File: src/rtl/prbs_seq_pkg.sv
// Shared types and default widths for the PRBS TX sequencer.
package prbs_seq_pkg;

  localparam int unsigned BURST_W_DEF = 16;
  localparam int unsigned GAP_W_DEF   = 8;
  localparam int unsigned NB_W_DEF    = 8;
  localparam int unsigned CNT_W_DEF   = 32;

  typedef enum logic [1:0] {
    ST_IDLE  = 2'd0,
    ST_RUN   = 2'd1,
    ST_GAP   = 2'd2,
    ST_DRAIN = 2'd3
  } seq_state_e;

  // Number of entries held in the 2-deep bit buffer, from its flags.
  function automatic logic [1:0] fifo_occupancy(input logic empty, input logic full);
    logic [1:0] occ;
    if (full) begin
      occ = 2'd2;
    end else if (empty) begin
      occ = 2'd0;
    end else begin
      occ = 2'd1;
    end
    return occ;
  endfunction

endpackage

File: src/rtl/prbs_seq_checker.sv
// Run-time checks on the sequencer's buffer handshake.
module prbs_seq_checker (
  input logic clk,
  input logic rstn,
  input logic prbs_valid,
  input logic fifo_full
);

  // A generator bit must never arrive while both buffer slots are occupied.
  a_no_overflow: assert property (@(posedge clk) disable iff (!rstn) !(prbs_valid && fifo_full));

endmodule

File: src/rtl/seq_fifo2.sv
// Two-entry, one-bit FIFO with synchronous flush. Entry "head" is always the
// oldest bit; push and pop may coincide at any occupancy.
module seq_fifo2 (
  input  logic clk,
  input  logic rstn,
  input  logic flush,
  input  logic push,
  input  logic din,
  input  logic pop,
  output logic dout,
  output logic empty,
  output logic full
);

  logic       head_q, head_d;
  logic       tail_q, tail_d;
  logic [1:0] count_q, count_d;
  logic       pop_ok_s;
  logic       push_ok_s;

  // Next-state of the two storage slots and the fill count.
  always_comb begin
    head_d    = head_q;
    tail_d    = tail_q;
    count_d   = count_q;
    pop_ok_s  = pop & (count_q != 2'd0);
    push_ok_s = push & ((count_q != 2'd2) | pop_ok_s);
    if (flush) begin
      head_d  = 1'b0;
      tail_d  = 1'b0;
      count_d = 2'd0;
    end else begin
      case ({push_ok_s, pop_ok_s})
        2'b11: begin
          if (count_q == 2'd2) begin
            head_d = tail_q;
            tail_d = din;
          end else begin
            head_d = din;
          end
        end
        2'b10: begin
          if (count_q == 2'd0) begin
            head_d = din;
          end else begin
            tail_d = din;
          end
          count_d = count_q + 2'd1;
        end
        2'b01: begin
          head_d  = tail_q;
          tail_d  = 1'b0;
          count_d = count_q - 2'd1;
        end
        default: begin
          count_d = count_q;
        end
      endcase
    end
  end

  // Storage registers.
  always_ff @(posedge clk) begin
    if (!rstn) begin
      head_q  <= 1'b0;
      tail_q  <= 1'b0;
      count_q <= 2'd0;
    end else begin
      head_q  <= head_d;
      tail_q  <= tail_d;
      count_q <= count_d;
    end
  end

  assign empty = (count_q == 2'd0);
  assign full  = (count_q == 2'd2);
  assign dout  = head_q & ~empty;

endmodule

File: src/rtl/prbs_tx_sequencer.sv
// Frames the PRBS31 generator output into bursts separated by idle gaps and
// forwards the bits to the SERDES TX path under valid/ready backpressure.
module prbs_tx_sequencer
  import prbs_seq_pkg::*;
#(
  parameter int unsigned BURST_W = BURST_W_DEF,
  parameter int unsigned GAP_W   = GAP_W_DEF,
  parameter int unsigned NB_W    = NB_W_DEF,
  parameter int unsigned CNT_W   = CNT_W_DEF
) (
  input  logic               clk,
  input  logic               rstn,
  input  logic               start,
  input  logic               abort,
  input  logic [BURST_W-1:0] cfg_burst_len,
  input  logic [GAP_W-1:0]   cfg_gap_len,
  input  logic [NB_W-1:0]    cfg_num_bursts,
  output logic               prbs_en,
  input  logic               prbs_data,
  input  logic               prbs_valid,
  output logic               tx_data,
  output logic               tx_valid,
  input  logic               tx_ready,
  output logic               busy,
  output logic               done,
  output logic               aborted,
  output logic [NB_W-1:0]    burst_idx,
  output logic [CNT_W-1:0]   bits_sent
);

  seq_state_e         state_q, state_d;
  logic [BURST_W-1:0] burst_len_q, burst_len_d;
  logic [BURST_W-1:0] issue_cnt_q, issue_cnt_d;
  logic [GAP_W-1:0]   gap_len_q, gap_len_d;
  logic [GAP_W-1:0]   gap_cnt_q, gap_cnt_d;
  logic [NB_W-1:0]    num_bursts_q, num_bursts_d;
  logic [NB_W-1:0]    burst_idx_q, burst_idx_d;
  logic [CNT_W-1:0]   bits_sent_q, bits_sent_d;
  logic               inflight_q, inflight_d;
  logic               done_q, done_d;
  logic               aborted_q, aborted_d;

  logic       fifo_dout_s;
  logic       fifo_empty_s;
  logic       fifo_full_s;
  logic [1:0] occ_s;
  logic [2:0] credit_s;
  logic [2:0] occ_next_s;
  logic       pop_s;
  logic       push_s;
  logic       flush_s;
  logic       issues_left_s;
  logic       last_issue_s;
  logic       last_burst_s;
  logic       gap_done_s;
  logic       prbs_en_s;

  // Buffer handshakes and the issue credit. Occupancy is taken after this
  // cycle's pop so a full-rate stream keeps the generator enabled every cycle.
  always_comb begin
    occ_s         = fifo_occupancy(fifo_empty_s, fifo_full_s);
    pop_s         = ~fifo_empty_s & tx_ready;
    push_s        = prbs_valid & (state_q != ST_IDLE);
    flush_s       = abort & (state_q != ST_IDLE);
    issues_left_s = (issue_cnt_q < burst_len_q);
    credit_s      = {1'b0, occ_s} - {2'b00, pop_s} + {2'b00, inflight_q};
    occ_next_s    = {1'b0, occ_s} - {2'b00, pop_s} + {2'b00, push_s};
    last_issue_s  = ((issue_cnt_q + BURST_W'(1)) == burst_len_q);
    last_burst_s  = (num_bursts_q != '0) && (burst_idx_q == (num_bursts_q - NB_W'(1)));
    gap_done_s    = (gap_cnt_q == (gap_len_q - GAP_W'(1)));
    if ((state_q == ST_RUN) && issues_left_s && (credit_s < 3'd2)) begin
      prbs_en_s = 1'b1;
    end else begin
      prbs_en_s = 1'b0;
    end
  end

  // Sequencer next-state: burst/gap scheduling, counters and status pulses.
  always_comb begin
    state_d      = state_q;
    burst_len_d  = burst_len_q;
    issue_cnt_d  = issue_cnt_q;
    gap_len_d    = gap_len_q;
    gap_cnt_d    = gap_cnt_q;
    num_bursts_d = num_bursts_q;
    burst_idx_d  = burst_idx_q;
    inflight_d   = prbs_en_s;
    done_d       = 1'b0;
    aborted_d    = 1'b0;
    if (pop_s && (bits_sent_q != '1)) begin
      bits_sent_d = bits_sent_q + CNT_W'(1);
    end else begin
      bits_sent_d = bits_sent_q;
    end

    if (flush_s) begin
      // Abort wins over everything; the bit still in the generator is dropped.
      state_d    = ST_IDLE;
      aborted_d  = 1'b1;
      inflight_d = 1'b0;
    end else begin
      case (state_q)
        ST_IDLE: begin
          if (start) begin
            burst_len_d  = cfg_burst_len;
            gap_len_d    = cfg_gap_len;
            num_bursts_d = cfg_num_bursts;
            issue_cnt_d  = '0;
            gap_cnt_d    = '0;
            burst_idx_d  = '0;
            bits_sent_d  = '0;
            if (cfg_burst_len == '0) begin
              done_d = 1'b1;
            end else begin
              state_d = ST_RUN;
            end
          end else begin
            state_d = ST_IDLE;
          end
        end
        ST_RUN: begin
          if (prbs_en_s) begin
            issue_cnt_d = issue_cnt_q + BURST_W'(1);
            if (last_issue_s) begin
              if (last_burst_s) begin
                state_d = ST_DRAIN;
              end else if (gap_len_q == '0) begin
                issue_cnt_d = '0;
                burst_idx_d = burst_idx_q + NB_W'(1);
              end else begin
                state_d   = ST_GAP;
                gap_cnt_d = '0;
              end
            end else begin
              state_d = ST_RUN;
            end
          end else begin
            state_d = ST_RUN;
          end
        end
        ST_GAP: begin
          if (gap_done_s) begin
            state_d     = ST_RUN;
            issue_cnt_d = '0;
            burst_idx_d = burst_idx_q + NB_W'(1);
          end else begin
            gap_cnt_d = gap_cnt_q + GAP_W'(1);
          end
        end
        ST_DRAIN: begin
          if (occ_next_s == 3'd0) begin
            state_d = ST_IDLE;
            done_d  = 1'b1;
          end else begin
            state_d = ST_DRAIN;
          end
        end
        default: begin
          state_d = ST_IDLE;
        end
      endcase
    end
  end

  // Sequencer state and registered status outputs.
  always_ff @(posedge clk) begin
    if (!rstn) begin
      state_q      <= ST_IDLE;
      burst_len_q  <= '0;
      issue_cnt_q  <= '0;
      gap_len_q    <= '0;
      gap_cnt_q    <= '0;
      num_bursts_q <= '0;
      burst_idx_q  <= '0;
      bits_sent_q  <= '0;
      inflight_q   <= 1'b0;
      done_q       <= 1'b0;
      aborted_q    <= 1'b0;
    end else begin
      state_q      <= state_d;
      burst_len_q  <= burst_len_d;
      issue_cnt_q  <= issue_cnt_d;
      gap_len_q    <= gap_len_d;
      gap_cnt_q    <= gap_cnt_d;
      num_bursts_q <= num_bursts_d;
      burst_idx_q  <= burst_idx_d;
      bits_sent_q  <= bits_sent_d;
      inflight_q   <= inflight_d;
      done_q       <= done_d;
      aborted_q    <= aborted_d;
    end
  end

  seq_fifo2 u_fifo (
    .clk   (clk),
    .rstn  (rstn),
    .flush (flush_s),
    .push  (push_s),
    .din   (prbs_data),
    .pop   (pop_s),
    .dout  (fifo_dout_s),
    .empty (fifo_empty_s),
    .full  (fifo_full_s)
  );

  prbs_seq_checker u_chk (
    .clk        (clk),
    .rstn       (rstn),
    .prbs_valid (prbs_valid),
    .fifo_full  (fifo_full_s)
  );

  assign prbs_en   = prbs_en_s;
  assign tx_data   = fifo_dout_s;
  assign tx_valid  = ~fifo_empty_s;
  assign busy      = (state_q != ST_IDLE);
  assign done      = done_q;
  assign aborted   = aborted_q;
  assign burst_idx = burst_idx_q;
  assign bits_sent = bits_sent_q;

endmodule

File: config.mk
export PLATFORM = asap7
export DESIGN_NAME = prbs_tx_sequencer
export DESIGN_NICKNAME = d
export VERILOG_FILES = /design/src/rtl/prbs_seq_pkg.sv /design/src/rtl/prbs_seq_checker.sv /design/src/rtl/seq_fifo2.sv /design/src/rtl/prbs_tx_sequencer.sv
export SDC_FILE = /design/constraint.sdc
export NUM_CORES = 1
export LEC_CHECK = 0
export ABC_CLOCK_PERIOD_IN_PS = 470
export BUFFER_PORTS_ARGS = -buffer_cell BUFx2_ASAP7_75t_R
export CORE_MARGIN = 2
export CORE_UTILIZATION = 30
export CORNER = TC
export CTS_BUF_LIST = BUFx8_ASAP7_75t_R
export DETAILED_ROUTE_END_ITERATION = 8
export PLACE_DENSITY_LB_ADDON = 0.1
export SLEW_MARGIN = 25
export SYNTH_ARGS = -nofsm -noshare
export SYNTH_HDL_FRONTEND = slang
export SYNTH_SLANG_ARGS = --single-unit
File: constraint.sdc
# times in ps, capacitances in fF
create_clock -name clk -period 470 [get_ports clk]
set_input_delay 70.5 -clock clk [delete_from_list [all_inputs] [get_ports clk]]
set_output_delay 70.5 -clock clk [all_outputs]
set_load 2 [all_outputs]
Word-level counts from Yosys, hierarchy flattened
Cells that the tools add are included.
{ "word_totals": {"romBits": 0, "mem_count": 0, "out_inout_bits": 46, "in_bits": 39, "reg_bits": 105, "elab_cells": 133, "latch_bits": 0, "ram_bits": 0} }
{ "op_classes": {"n_mul": 0, "n_lt_le_gt_ge": 2, "bitwise_logic": 10, "mux": 48, "shift": 0, "eq_ne": 25, "n_reduce_logical": 23, "n_addsub": 11, "div_mod_pow": 0} }
{ "ops": {"columns": ["cell", "count"], "rows": [
  ["32-bit 2-to-1 mux", 4],
  ["16-bit 2-to-1 mux", 6],
  ["8-bit 2-to-1 mux", 11],
  ["16-bit one-hot mux with 3 select lines", 1],
  ["8-bit one-hot mux with 3 select lines", 2],
  ["32-bit by 1-bit adder with 32-bit output, second input constant", 1],
  ["32-bit != test, second input constant", 1],
  ["2-bit != test, second input constant", 10],
  ["2-bit 2-to-1 mux", 9],
  ["16-bit by 1-bit adder with 16-bit output, second input constant", 1],
  ["8-bit by 1-bit adder with 8-bit output, second input constant", 2],
  ["16-bit == test", 1],
  ["8-bit == test", 2],
  ["16-bit logical NOT", 1],
  ["16-bit < comparator", 1],
  ["8-bit AND reduction", 2],
  ["8-bit by 1-bit subtractor with 8-bit output, second input constant", 2],
  ["2-bit == test, second input constant", 5],
  ["1-bit 2-to-1 mux", 10],
  ["3-bit AND reduction", 3],
  ["8-bit logical NOT", 1],
  ["2-bit one-hot mux with 4 select lines", 1],
  ["8-bit nonzero test", 1],
  ["3-bit by 1-bit adder with 3-bit output", 2],
  ["other kinds (22)", 39]
]} }

Depth between registers and ports, before layout
Gate-level depths: netlist (run 1).
{ "depth": {"word_depth": 10, "ltp_mapped": 11, "depth_no_buf": 8} }

By module
A second synthesis (run 1) with hierarchy kept.
{ "hier_totals": {"hier_cells": 805, "area_unflattened_um2": 97.890} }
{ "by_module_without_submodules": {"columns": ["module", "cells_per_inst", "area_per_inst_um2", "seq_area_each_um2", "instances"], "rows": [
  ["prbs_tx_sequencer", 762, 93.079, 29.452, 1],
  ["seq_fifo2", 43, 4.811, 1.166, 1]
]} }

Worst setup path before layout (run 1)
Ideal clock, no wire load.
{ "synth_path": {"path_kind": "reg2reg", "startpoint": "register issue_cnt_q[7]", "endpoint": "register burst_idx_q[0] (netlist: burst_idx[0])", "setup_slack_ps": 45.1, "setup_time_ps": 6.8, "required_time_ps": 463.2, "t_arrival_ps": 418.1, "stages_incl_launch_ff": 11, "n_path_buf": 2, "cell_sequence": "DFFHQNx1 -> BUFx4f -> OR5x1 -> OR4x1 -> XOR2x2 -> NAND2x1 -> OR5x1 -> OA21x2 -> BUFx6f -> OR4x1 -> OA211x2"} }
{ "synth_between": {"elab_chain_cells": 6} }
{ "synth_lines": {"columns": ["element", "line_no", "text"], "rows": [
  ["start: declaration", "prbs_tx_sequencer.sv:33", "logic [BURST_W-1:0] issue_cnt_q, issue_cnt_d;"],
  ["start signal: assignment", "prbs_tx_sequencer.sv:182", "issue_cnt_q <= issue_cnt_d;"],
  ["branches (longest 5 deep; another with 16-bit by 1-bit adder with 16-bit output)", null, null],
  ["8-bit AND reduction (no line) (*)", null, null],
  ["end signal: assignment", "prbs_tx_sequencer.sv:186", "burst_idx_q <= burst_idx_d;"],
  ["end: declaration", "prbs_tx_sequencer.sv:37", "logic [NB_W-1:0] burst_idx_q, burst_idx_d;"]
]} }
Every way passes the cells marked *.
A chain may end at the register's enable or synchronous reset.

Worst setup path in the final report (run 1)
{ "layout_path": {"startpoint": "register issue_cnt_q[8]", "endpoint": "output prbs_en"} }
{ "layout_between": {"elab_chain_cells": 4} }
{ "layout_lines": {"columns": ["element", "line_no", "text"], "rows": [
  ["16-bit < comparator", "prbs_tx_sequencer.sv:65", "issues_left_s = (issue_cnt_q < burst_len_q);"],
  ["1-bit logical AND (2 in a row)", "prbs_tx_sequencer.sv:71", "if ((state_q == ST_RUN) && issues_left_s && (credit_s < 3'd2)) begin"],
  ["1-bit 2-to-1 mux", "prbs_tx_sequencer.sv:71", null],
  ["end: declaration", "prbs_tx_sequencer.sv:18", "output logic prbs_en,"]
]} }
No other way between the ends.

==> impl_metrics.sql, run 1 <==
INSERT INTO impl_metrics (metric_group, metric, value, unit) VALUES
('run_status', 'outcome', 'complete, no violations', ''),
('clock_tree', 'cts_clock_pin_slew_for_the_worst_setup_and_hold_paths', '21', 'ps'),
('synthesis', 'synthesis.instances', '790', ''),
('worst_setup_path', 'critPathCapture', 'prbs_en', ''),
('routing', 'final_ant_viol_nets', '0', ''),
('cells_and_area', 'layout.filler_cells', '1601', ''),
('synthesis', 'yosys_warnings', '1', ''),
('worst_setup_path', 'start_kind', 'flip-flop', ''),
('floorplan', 'die_area', '484', 'µm²'),
('grt', 'grt_start_max_net_pins', '52', ''),
('sta', 'final_setup_violation_count', '0', ''),
('place', 'dp.final_hpwl', '1810', 'µm'),
('worst_setup_path', 'crit_path_end_kind', 'output pin', ''),
('sta', 'timing.fmax', '2220', 'MHz'),
('clock_tree', 'clkLatencyLatePin', '60', 'ps'),
('pwr', 'vdd.ir_drop.worst', '1.65', 'mV'),
('floorplan', 'floorplan.initialDensity', '0.304', ''),
('place', 'place.gp.congestion', '0.553', ''),
('routing', 'drc', '0', ''),
('worst_setup_path', 'r2r_start', 'num_bursts_q[1]$_SDFFE_PN0P_', ''),
('worst_setup_path', 'cp.buffers_inverters', '3', ''),
('worst_setup_path', 'worstPathRequired', '400', 'ps'),
('pwr', 'power_frac_clock', '0.254', ''),
('pwr', 'switching_share', '0.342', ''),
('routing', 'first_pass_iters', '4', ''),
('grt', 'via_count_of_the_first_global_routing_pass', '6847', ''),
('worst_setup_path', 'cp-startpoint', 'issue_cnt_q[8]$_SDFFE_PN0P_', ''),
('sta', 'skew', '5.15', 'ps'),
('pwr', 'combPwrFrac', '0.326', ''),
('routing', 'totalWireLength', '2390', 'µm'),
('synthesis', 'yosys.area.top_type_share', '0.315', ''),
('grt', 'groute.usage.overall', '0.0594', ''),
('worst_setup_path', 'crit_path_top_cell_by_count', 'INVx1_ASAP7_75t_R', ''),
('synthesis', 'avg_cell_area_syn', '0.123', 'µm²'),
('synthesis', 'seq_area_frac_synth', '0.315', ''),
('routing', 'vias_per_cell', '7.34', ''),
('floorplan', 'die_height', '22.0', 'µm'),
('clock_tree', 'cts_tree', 'done', ''),
('cells_and_area', 'areaGrowthSynthToFinish', '11.5', '%'),
('clock_tree', 'h-tree-depth', '3', ''),
('synthesis', 'synth_seq_cells', '105', ''),
('pwr', 'p_leak', '98.3', 'nW'),
('place', 'place.detailed.instances', '986', ''),
('pwr', 'power_density', '6750', 'nW/µm²'),
('synthesis', 'main_area_contributors_after_synthesis', 'DFFHQNx1_ASAP7_75t_R, XNOR2x2_ASAP7_75t_R, AND3x1_ASAP7_75t_R, OA211x2_ASAP7_75t_R, NAND2x1_ASAP7_75t_R', ''),
('clock_tree', 'post_cts_hold_buffer_count', '0', ''),
('sta', 'setup_tns', '0', 'ps'),
('cells_and_area', 'layout-drive-gt1-share', '0.361', ''),
('pwr', 'intPower', '0.000481', 'W'),
('synthesis', 'async_reset_ff_frac', '0', ''),
('floorplan', 'ioPinCount', '85', ''),
('sta', 'final_max_slew_viol_count', '0', ''),
('sta', 'slew_headroom', '0.505', ''),
('worst_setup_path', 'regToRegSetupSlack', '36', 'ps'),
('sta', 'final_hold_violation_count', '0', ''),
('clock_tree', 'numCtsBuffers', '9', ''),
('floorplan', 'die_w', '22.0', 'µm'),
('sta', 'grt_setup_unrepaired', 'false', ''),
('worst_setup_path', 'criticalPathCategory', 'flip-flop to output pin', ''),
('worst_setup_path', 'cp_slowest_stage_delay', '79', 'ps'),
('worst_setup_path', 'data_arrival_time_of_the_critical_path', '380', 'ps'),
('cells_and_area', 'antenna_cells', '0', ''),
('grt', 'globalRouteOverflowTotal', '0', ''),
('synthesis', 'synth_cell_type_count', '37', ''),
('routing', 'routedWlPerCell', '2.39', 'µm'),
('synthesis', 'synth.largest_area_cell', 'DFFHQNx1_ASAP7_75t_R', ''),
('clock_tree', 'clock_path_buffers', '2', ''),
('worst_setup_path', 'cpLargestDelayFamily', 'compound AO/OA/AOI/OAI gates', ''),
('pwr', 'power.switching', '0.000251', 'W'),
('floorplan', 'num_rows', '66', ''),
('worst_setup_path', 'cell_depth_of_the_worst_setup_path', '8', '');
-- timing repair --
action / in CTS / in global routing
resized for setup: 0 / 1
setup buffers: 0 / 1
setup endpoints to repair: 0 / 1
-- cell type report --
class                   count  area (µm²)  area share
repair buffers            106        8.11      0.0747
multi-input cells         546        59.3       0.546
well taps                 132        3.85      0.0355
clock inverters             6       0.627     0.00578
inverters                  98        4.29      0.0395
clock buffers              10        1.75      0.0161
flip-flops and latches    105        30.6       0.282
-- per-stage QoR --
step	cell area (µm²)	utilization	total power, W	worst slack, ps	hold WS [ps]
2_1_floorplan	97.3	-	0.000521	45.1	52.3
3_3_place_gp	106	0.332	0.000557	35.4	54.8
3_5_place_dp	106	0.332	0.000556	33.1	54.9
4_1_cts	108	0.339	0.000737	6.90	28.2
5_1_grt	108	0.340	0.000759	5.22	27.9
6_report	108	0.340	0.000732	19.7	32.1
-- layer usage --
| metal | share of wire | global-route usage | vias to the layer above | wire [µm] |
|---|---|---|---|---|
| M7 | 0 | 0 | - | 0 |
| M6 | 0 | 0 | 0 | 0 |
| M5 | 0.023 | 0.0146 | 0 | 54 |
| M4 | 0.062 | 0.0186 | 57 | 149 |
| M3 | 0.47 | 0.117 | 275 | 1130 |
| M2 | 0.44 | 0.139 | 4063 | 1060 |
| M1 | - | - | 2970 | - |
-- sequential cells by signal, summed over array words and instances (netlist names) --
| name | count |
|---|---|
| bits_sent | 32 |
| burst_len_q | 16 |
| issue_cnt_q | 16 |
| u_fifo.count_q | 2 |
| gap_len_q | 8 |
| state_q | 2 |
| u_fifo.tail_q | 1 |
| u_fifo.head_q | 1 |
| inflight_q | 1 |
| done | 1 |
| num_bursts_q | 8 |
| burst_idx | 8 |
| gap_cnt_q | 8 |
| aborted | 1 |
-- power groups by stage --
stage	combinational [W]	clock, W	sequential (W)
6_report	0.000239	0.000186	0.000307
5_1_grt	0.000252	0.000198	0.000309
4_1_cts	0.000239	0.000191	0.000308
3_5_place_dp	0.000238	0	0.000319
3_3_place_gp	0.000238	0	0.000319
2_1_floorplan	0.000208	0	0.000313
-- cell usage after synthesis (14+ instances only) --
master / n
DFFHQNx1_ASAP7_75t_R: 105
INVx1_ASAP7_75t_R: 98
AND3x1_ASAP7_75t_R: 64
NAND2x1_ASAP7_75t_R: 54
OA211x2_ASAP7_75t_R: 48
AND2x2_ASAP7_75t_R: 46
XNOR2x2_ASAP7_75t_R: 41
OR3x1_ASAP7_75t_R: 38
AO21x1_ASAP7_75t_R: 34
BUFx2_ASAP7_75t_R: 34
OR4x1_ASAP7_75t_R: 29
AND4x1_ASAP7_75t_R: 22
OA21x2_ASAP7_75t_R: 20
OAI21x1_ASAP7_75t_R: 17
OR2x2_ASAP7_75t_R: 17
AO221x1_ASAP7_75t_R: 15
AO32x1_ASAP7_75t_R: 15
NOR2x1_ASAP7_75t_R: 14
-- placed cells by master (no fill, tap or decap) --
cell / instances
AND2x2_ASAP7_75t_R: 45
AND2x4_ASAP7_75t_R: 1
AND3x1_ASAP7_75t_R: 64
AND4x1_ASAP7_75t_R: 22
AND5x1_ASAP7_75t_R: 12
AO211x2_ASAP7_75t_R: 2
AO21x1_ASAP7_75t_R: 34
AO221x1_ASAP7_75t_R: 15
AO22x1_ASAP7_75t_R: 2
AO31x2_ASAP7_75t_R: 2
AO32x1_ASAP7_75t_R: 15
AOI211x1_ASAP7_75t_R: 3
AOI21x1_ASAP7_75t_R: 9
AOI221x1_ASAP7_75t_R: 1
AOI22x1_ASAP7_75t_R: 1
BUFx2_ASAP7_75t_R: 84
BUFx3_ASAP7_75t_R: 21
BUFx6f_ASAP7_75t_R: 1
BUFx8_ASAP7_75t_R: 10
DFFHQNx1_ASAP7_75t_R: 105
INVx1_ASAP7_75t_R: 98
INVx5_ASAP7_75t_R: 5
INVx6_ASAP7_75t_R: 1
NAND2x1_ASAP7_75t_R: 54
NAND3x1_ASAP7_75t_R: 2
NOR2x1_ASAP7_75t_R: 14
NOR3x1_ASAP7_75t_R: 8
OA211x2_ASAP7_75t_R: 48
OA21x2_ASAP7_75t_R: 20
OA22x2_ASAP7_75t_R: 2
OA31x2_ASAP7_75t_R: 2
OAI21x1_ASAP7_75t_R: 17
OAI22x1_ASAP7_75t_R: 1
OR2x2_ASAP7_75t_R: 17
OR3x1_ASAP7_75t_R: 38
OR4x1_ASAP7_75t_R: 29
OR5x1_ASAP7_75t_R: 12
XNOR2x1_ASAP7_75t_R: 1
XNOR2x2_ASAP7_75t_R: 41
XOR2x2_ASAP7_75t_R: 12
-- logic make-up after synthesis --
family | count (synthesis) | synth area share
xor gates and xnor gates | 54 | 0.0892
DFF | 105 | 0.315
buffers and inverters | 139 | 0.0767
AOI/OAI and AO/OA | 174 | 0.211
and+or+nand+nor | 318 | 0.308
-- worst min path at each step --
| stage | from | to | slack [ps] | cells past startpoint |
|---|---|---|---|---|
| finish | abort | aborted$_SDFF_PN0_ | 32 | 2 |
| global route | abort | aborted$_SDFF_PN0_ | 28 | 2 |
| CTS | abort | aborted$_SDFF_PN0_ | 28 | 2 |
| detailed placement | bits_sent[31]$_SDFF_PN0_ | bits_sent[31]$_SDFF_PN0_ | 55 | 1 |
| global placement | bits_sent[31]$_SDFF_PN0_ | bits_sent[31]$_SDFF_PN0_ | 55 | 1 |
| floorplan | bits_sent[31]$_SDFF_PN0_ | bits_sent[31]$_SDFF_PN0_ | 52 | 1 |
Note: power is estimated with default switching activity, not from simulation.
==> run 2: changes to the inputs <==
ABC_CLOCK_PERIOD_IN_PS = 440   (was 470)
clock period = 440 ps   (was 470 ps; I/O delays follow)
==> run 2 against run 1 <==
Worst setup slack worse by 5.6 ps. Global-route usage about the same. Wire length increased by 0.21%. Register-to-register slack got worse by 21 ps. Core utilization up 0.63 points. Hold slack lost 4.8 ps. Non-clock buffer count is 17 higher. Clock-buffer cell count is 1 lower. Die area is the same.
==> impl_metrics.sql, run 2 (same netlist as run 1, synthesis figures left out) <==
INSERT INTO impl_metrics (metric_group, metric, value, unit) VALUES
('routing', 'first_pass_iters', '4', ''),
('floorplan', 'num_rows', '66', ''),
('pwr', 'vdd.ir_drop.worst', '2.09', 'mV'),
('pwr', 'seqPwrFrac', '0.416', ''),
('floorplan', 'die_height', '22.0', 'µm'),
('pwr', 'power_density', '7130', 'nW/µm²'),
('cells_and_area', 'layout_common_cells', 'DFFHQNx1_ASAP7_75t_R, INVx1_ASAP7_75t_R, BUFx2_ASAP7_75t_R', ''),
('cells_and_area', 'areaGrowthSynthToFinish', '13.6', '%'),
('grt', 'grt_start_max_net_pins', '63', ''),
('clock_tree', 'cts.root.buffer_cell', 'BUFx8_ASAP7_75t_R', ''),
('sta', 'post-route-min-period', '426', 'ps'),
('clock_tree', 'cts_clock_pin_slew_for_the_worst_setup_and_hold_paths', '22', 'ps'),
('place', 'place.detailed.instances', '999', ''),
('worst_setup_path', 'crit_path_end_kind', 'output pin', ''),
('sta', 'final_hold_violation_count', '0', ''),
('clock_tree', 'cts_tree', 'done', ''),
('worst_setup_path', 'cp-startpoint', 'burst_len_q[15]$_SDFFE_PN0P_', ''),
('worst_setup_path', 'worstPathRequired', '374', 'ps'),
('cells_and_area', 'multi_input_area', '59.3', 'µm²'),
('pwr', 'combPwrFrac', '0.335', ''),
('routing', 'routedWlPerCell', '2.35', 'µm'),
('place', 'dp.final_hpwl', '1790', 'µm'),
('sta', 'timing.fmax', '2350', 'MHz'),
('worst_setup_path', 'data_arrival_time_of_the_critical_path', '360', 'ps'),
('cells_and_area', 'ff_latch_area', '30.6', 'µm²'),
('floorplan', 'ioPinCount', '85', ''),
('clock_tree', 'post_cts_hold_buffer_count', '0', ''),
('sta', 'skew', '5.03', 'ps'),
('clock_tree', 'clkLatencyLatePin', '61', 'ps'),
('cells_and_area', 'layout.filler_cells', '1623', ''),
('cells_and_area', 'antenna_cells', '0', ''),
('sta', 'worst-slew-pin-transition', '132', 'ps'),
('flow_run', 'cap_violations', '0', ''),
('sta', 'final_max_slew_viol_count', '0', ''),
('sta', 'final_setup_violation_count', '0', ''),
('routing', 'drc', '0', ''),
('pwr', 'p_leak', '101', 'nW'),
('pwr', 'switching_share', '0.346', ''),
('pwr', 'power.switching', '0.000273', 'W'),
('cells_and_area', 'commonest_non_fill_non_tap_cell_in_the_layout', 'DFFHQNx1_ASAP7_75t_R', ''),
('routing', 'final_ant_viol_nets', '0', ''),
('floorplan', 'floorplan.initialDensity', '0.304', ''),
('routing', 'count_of_vias_placed_by_the_detailed_router', '7471', ''),
('place', 'pre_cts_ws', '22.6', 'ps'),
('run_status', 'outcome', 'complete, no violations', ''),
('worst_setup_path', 'r2r_start', 'issue_cnt_q[7]$_SDFFE_PN0P_', ''),
('clock_tree', 'clock_path_buffers', '2', ''),
('worst_setup_path', 'start_kind', 'flip-flop', ''),
('clock_tree', 'h-tree-depth', '3', ''),
('cells_and_area', 'final_net_count', '922', ''),
('pwr', 'intPower', '0.000515', 'W'),
('sta', 'setup_tns', '0', 'ps'),
('sta', 'finalWorstSetupSlack', '14.1', 'ps'),
('worst_setup_path', 'path_max_fanout', '4', ''),
('pwr', 'power_frac_clock', '0.249', ''),
('cells_and_area', 'final_cells', '1020', ''),
('clock_tree', 'numCtsBuffers', '9', ''),
('place', 'placement.io_buffers', '84', ''),
('sta', 'slew_headroom', '0.588', ''),
('routing', 'totalWireLength', '2400', 'µm'),
('cells_and_area', 'largest_register_ff_count', '32', ''),
('routing', 'drt-initial-drc-count', '119', ''),
('min_path', 'worstHoldStart', 'abort', ''),
('floorplan', 'die_w', '22.0', 'µm'),
('cells_and_area', 'layout-drive-gt1-share', '0.375', ''),
('cells_and_area', 'finish.utilization', '0.346', ''),
('grt', 'via_count_of_the_first_global_routing_pass', '6701', ''),
('min_path', 'hold_crit_path_type', 'input pin to flip-flop', ''),
('sta', 'layout_worst_path_cycle_share', '0.968', ''),
('clock_tree', 'clock-sinks', '105', ''),
('worst_setup_path', 'criticalPathCategory', 'flip-flop to output pin', ''),
('grt', 'grt_first_pass_wirelength', '3680', 'µm'),
('floorplan', 'die_area', '484', 'µm²'),
('routing', 'vias_per_cell', '7.32', ''),
('floorplan', 'core_area', '319', 'µm²'),
('grt', 'globalRouteOverflowTotal', '0', ''),
('grt', 'groute.usage.overall', '0.0595', ''),
('place', 'place.gp.congestion', '0.547', '');
==> run 2: cell count changes in the layout (fill, tap and decap cells not counted), sizes merged <==
cell     before  now
BUF         116  132
INV         104  103
CKINVDC       0    2
==> run 2: through the flow <==
step / hold WS [ps] / power [W] / area [µm²]
3_3_place_gp: 55.3 / 0.000601 / 107
3_5_place_dp: 56.2 / 0.000599 / 107
2_1_floorplan: 52.3 / 0.000556 / 97.3
4_1_cts: 24.0 / 0.000793 / 110
6_report: 27.2 / 0.000788 / 111
5_1_grt: 23.0 / 0.000817 / 111
==> run 2: power by group through the flow <==
stage                     sequential, W  combinational (W)  clock (W)
after floorplan                0.000334           0.000222          0
after global placement         0.000340           0.000261          0
after detailed placement       0.000340           0.000259          0
after CTS                      0.000328           0.000263   0.000202
after global routing           0.000330           0.000278   0.000210
final                          0.000328           0.000264   0.000196
==> run 2: worst max-delay path, cell delays in order, from the launching register on <==
cell	delay [ps]
DFFHQNx1_ASAP7_75t_R	59
XNOR2x2_ASAP7_75t_R	42
AND3x1_ASAP7_75t_R	18
OR5x1_ASAP7_75t_R	48
AO221x1_ASAP7_75t_R	37
OR4x1_ASAP7_75t_R	40
AND2x4_ASAP7_75t_R	25
INVx2_ASAP7_75t_R	9
BUFx2_ASAP7_75t_R	21
==> run 2: worst paths after layout <==
kind | slack (ps) | depth (start not counted) | end
setup / recovery | 14 | 8 | prbs_en
hold / removal | 27 | 2 | aborted$_SDFF_PN0_
setup reg to reg | 15 | 9 | issue_cnt_q[9]$_SDFFE_PN0P_
hold reg to reg | 55 | 1 | bits_sent[31]$_SDFF_PN0_
==> run 2: what timing repair did <==
action | 4_1_cts | 5_1_grt
setup endpoints to repair | 1 | 1
setup buffers | 3 | 2
resized for setup | 3 | 1
pin swaps | 1 | 3
gates cloned | 0 | 0
==> run 2: per-layer routing <==
| metal | up-vias | wire, µm | track usage |
|---|---|---|---|
| M4 | 67 | 152 | 0.0192 |
| M3 | 305 | 1090 | 0.111 |
| M2 | 4096 | 1080 | 0.142 |
| M7 | - | 0 | 0 |
| M1 | 3003 | - | - |
| M5 | 0 | 74 | 0.0181 |
| M6 | 0 | 0 | 0 |
==> run 2: cell type report <==
type | instances | area share
well taps | 132 | 0.0348
repair buffers | 123 | 0.0879
clock inverters | 7 | 0.0107
multi-input cells | 546 | 0.536
flip-flops and latches | 105 | 0.277
clock buffers | 9 | 0.0142
inverters | 98 | 0.0389
==> run 3: changes to the inputs <==
CORE_UTILIZATION = 60   (was 30)
SLEW_MARGIN = 40   (was 25)
==> run 3 against run 2 <==
Clock power decreased by 9%. Global-route usage increased by 2.9 points. Clock-buffer cell count unchanged. Core utilization increased by 34 points. Combinational power decreased by 2%. Largest cell class unchanged.
==> impl_metrics.sql, run 3 (same netlist as run 1, synthesis figures left out) <==
INSERT INTO impl_metrics (metric_group, metric, value, unit) VALUES
('worst_setup_path', 'path_max_fanout', '18', ''),
('run_status', 'outcome', 'complete, no violations', ''),
('clock_tree', 'clock-sinks', '105', ''),
('cells_and_area', 'layout.filler_cells', '853', ''),
('floorplan', 'floorplan.initialDensity', '0.620', ''),
('sta', 'layout_worst_path_cycle_share', '0.978', ''),
('clock_tree', 'clock_path_buffers', '2', ''),
('cells_and_area', 'largest_register_ff_count', '32', ''),
('cells_and_area', 'areaGrowthSynthToFinish', '11.1', '%'),
('worst_setup_path', 'start_kind', 'flip-flop', ''),
('floorplan', 'ioPinCount', '85', ''),
('cells_and_area', 'layout-drive-gt1-share', '0.369', ''),
('sta', 'slew_headroom', '0.572', ''),
('floorplan', 'die_area', '280', 'µm²'),
('pwr', 'combPwrFrac', '0.340', ''),
('min_path', 'worstHoldPathCells', '2', ''),
('clock_tree', 'cts_clock_pin_slew_for_the_worst_setup_and_hold_paths', '20', 'ps'),
('cells_and_area', 'final_net_count', '915', ''),
('cells_and_area', 'antenna_cells', '0', ''),
('min_path', 'hold_crit_path_type', 'input pin to flip-flop', ''),
('pwr', 'totalPowerFinal', '0.000766', 'W'),
('grt', 'via_count_of_the_first_global_routing_pass', '6878', ''),
('clock_tree', 'cts_tree', 'done', ''),
('worst_setup_path', 'crit_chain', 'BUFx3 > INVx1 > OR3x1 > OA211x2 > OA211x2 > OR4x1 > BUFx6f > AO21x1 > OA211x2 > OR4x1', ''),
('grt', 'globalRouteOverflowTotal', '0', ''),
('pwr', 'power.switching', '0.000255', 'W'),
('cells_and_area', 'layout_common_cells', 'DFFHQNx1_ASAP7_75t_R, INVx1_ASAP7_75t_R, BUFx2_ASAP7_75t_R', ''),
('place', 'place.detailed.instances', '952', ''),
('routing', 'vias_per_cell', '7.84', ''),
('worst_setup_path', 'reg2reg_to', 'burst_idx[2]$_SDFFE_PN0P_', ''),
('worst_setup_path', 'cp.buffers_inverters', '3', ''),
('pwr', 'intPower', '0.000511', 'W'),
('worst_setup_path', 'crit_path_end_kind', 'flip-flop', ''),
('worst_setup_path', 'slowest_stage', 'AO21x1_ASAP7_75t_R', ''),
('pwr', 'switching_share', '0.333', ''),
('routing', 'totalWireLength', '2120', 'µm'),
('worst_setup_path', 'cp_slowest_stage_delay', '60', 'ps'),
('sta', 'final_hold_violation_count', '0', ''),
('routing', 'drc', '0', ''),
('pwr', 'p_leak', '99.8', 'nW'),
('min_path', 'worstHoldStart', 'abort', ''),
('sta', 'post-route-min-period', '430', 'ps'),
('routing', 'final_ant_viol_nets', '0', ''),
('grt', 'grt_first_pass_wirelength', '3360', 'µm'),
('worst_setup_path', 'data_arrival_time_of_the_critical_path', '482', 'ps'),
('clock_tree', 'cts.root.buffer_cell', 'BUFx8_ASAP7_75t_R', ''),
('floorplan', 'die_height', '16.7', 'µm'),
('worst_setup_path', 'worstPathRequired', '491', 'ps'),
('pwr', 'power_frac_clock', '0.232', ''),
('floorplan', 'num_rows', '46', ''),
('grt', 'grt_start_max_net_pins', '58', ''),
('routing', 'wl_m2', '791', 'µm'),
('sta', 'timing.fmax', '2320', 'MHz'),
('routing', 'wl_m4', '230', 'µm'),
('place', 'place.gp.congestion', '0.576', ''),
('cells_and_area', 'final_cells', '973', ''),
('sta', 'grt_setup_unrepaired', 'false', ''),
('routing', 'wl_m3', '1050', 'µm'),
('flow_run', 'cap_violations', '0', ''),
('pwr', 'seqPwrFrac', '0.428', ''),
('place', 'pre_cts_ws', '23.8', 'ps'),
('place', 'dp.final_hpwl', '1610', 'µm'),
('sta', 'setup_tns', '0', 'ps'),
('sta', 'final_max_slew_viol_count', '0', ''),
('sta', 'finalWorstSetupSlack', '9.68', 'ps'),
('floorplan', 'core_area', '157', 'µm²'),
('clock_tree', 'post_cts_hold_buffer_count', '0', ''),
('routing', 'routedWlPerCell', '2.18', 'µm'),
('worst_setup_path', 'regToRegSetupSlack', '10', 'ps'),
('clock_tree', 'numCtsBuffers', '9', ''),
('worst_setup_path', 'criticalPathCategory', 'flip-flop to flip-flop', ''),
('clock_tree', 'clkLatencyLatePin', '57', 'ps'),
('grt', 'groute.usage.overall', '0.0889', ''),
('min_path', 'min_delay_worst_endpoint', 'aborted$_SDFF_PN0_', ''),
('pwr', 'power_density', '7090', 'nW/µm²'),
('pwr', 'vdd.ir_drop.worst', '2.66', 'mV'),
('routing', 'drt-initial-drc-count', '270', ''),
('routing', 'first_pass_iters', '4', ''),
('worst_setup_path', 'cpLargestDelayFamily', 'compound AO/OA/AOI/OAI gates', ''),
('place', 'placement.io_buffers', '84', ''),
('cells_and_area', 'finish.utilization', '0.689', ''),
('routing', 'count_of_vias_placed_by_the_detailed_router', '7627', ''),
('floorplan', 'die_w', '16.7', 'µm'),
('cells_and_area', 'commonest_non_fill_non_tap_cell_in_the_layout', 'DFFHQNx1_ASAP7_75t_R', ''),
('worst_setup_path', 'r2r_start', 'issue_cnt_q[0]$_SDFFE_PN0P_', ''),
('worst_setup_path', 'worst_r2r_path_depth', '10', ''),
('sta', 'final_setup_violation_count', '0', ''),
('sta', 'skew', '4.34', 'ps'),
('sta', 'worst-slew-pin-transition', '137', 'ps'),
('worst_setup_path', 'cp-startpoint', 'issue_cnt_q[0]$_SDFFE_PN0P_', ''),
('clock_tree', 'h-tree-depth', '3', ''),
('worst_setup_path', 'crit_path_top_cell_by_count', 'OA211x2_ASAP7_75t_R', '');
==> run 3: changes by cell type in the layout (fill, tap and decap cells not counted), sizes merged <==
cell and change:
BUF -7, CKINVDC -2, INV +2
==> run 3: routing by layer <==
layer / global-route usage / share of wire / vias to the layer above
M4: 0.0290 / 0.11 / 70
M3: 0.183 / 0.49 / 472
M1: - / - / 2989
M2: 0.199 / 0.37 / 4096
M5: 0.0180 / 0.025 / 0
M6: 0 / 0 / 0
M7: 0 / 0 / -
==> run 3: what timing repair did <==
item,4_1_cts,5_1_grt
pin swaps,1,4
endpoints found under the setup margin,1,3
setup buffers,3,2
resized for setup,2,0
==> run 3: worst max path at each step <==
stage / endpoint / slack [ps] / cells after the start
floorplan: burst_idx[0]$_SDFFE_PN0P_ / 15 / 10
global placement: burst_idx[2]$_SDFFE_PN0P_ / 28 / 8
detailed placement: burst_idx[2]$_SDFFE_PN0P_ / 24 / 8
CTS: prbs_en / 7 / 8
global route: prbs_en / 0.3 / 7
finish: burst_idx[2]$_SDFFE_PN0P_ / 10 / 10
==> run 3: layout make-up <==
class,instances,area (µm²),share of cell area
multi-input cells,546,59.3,0.548
flip-flops and latches,105,30.6,0.283
repair buffers,116,9.10,0.0842
inverters,98,4.29,0.0397
well taps,92,2.68,0.0248
clock buffers,9,1.57,0.0146
clock inverters,7,0.554,0.00513
==> run 3: stage by stage <==
stage	hold slack (ps)	cell area [µm²]
after detailed placement	54.1	105
final	29.3	108
after floorplan	52.3	97.3
after global placement	54.0	105
after global routing	27.3	108
after CTS	28.6	108
==> run 3: power by group through the flow <==
| stage | registers, W | logic (W) | clock network, W |
|---|---|---|---|
| 2_1_floorplan | 0.000334 | 0.000222 | 0 |
| 3_5_place_dp | 0.000339 | 0.000250 | 0 |
| 5_1_grt | 0.000329 | 0.000272 | 0.000188 |
| 4_1_cts | 0.000328 | 0.000256 | 0.000180 |
| 6_report | 0.000328 | 0.000260 | 0.000178 |
| 3_3_place_gp | 0.000339 | 0.000246 | 0 |
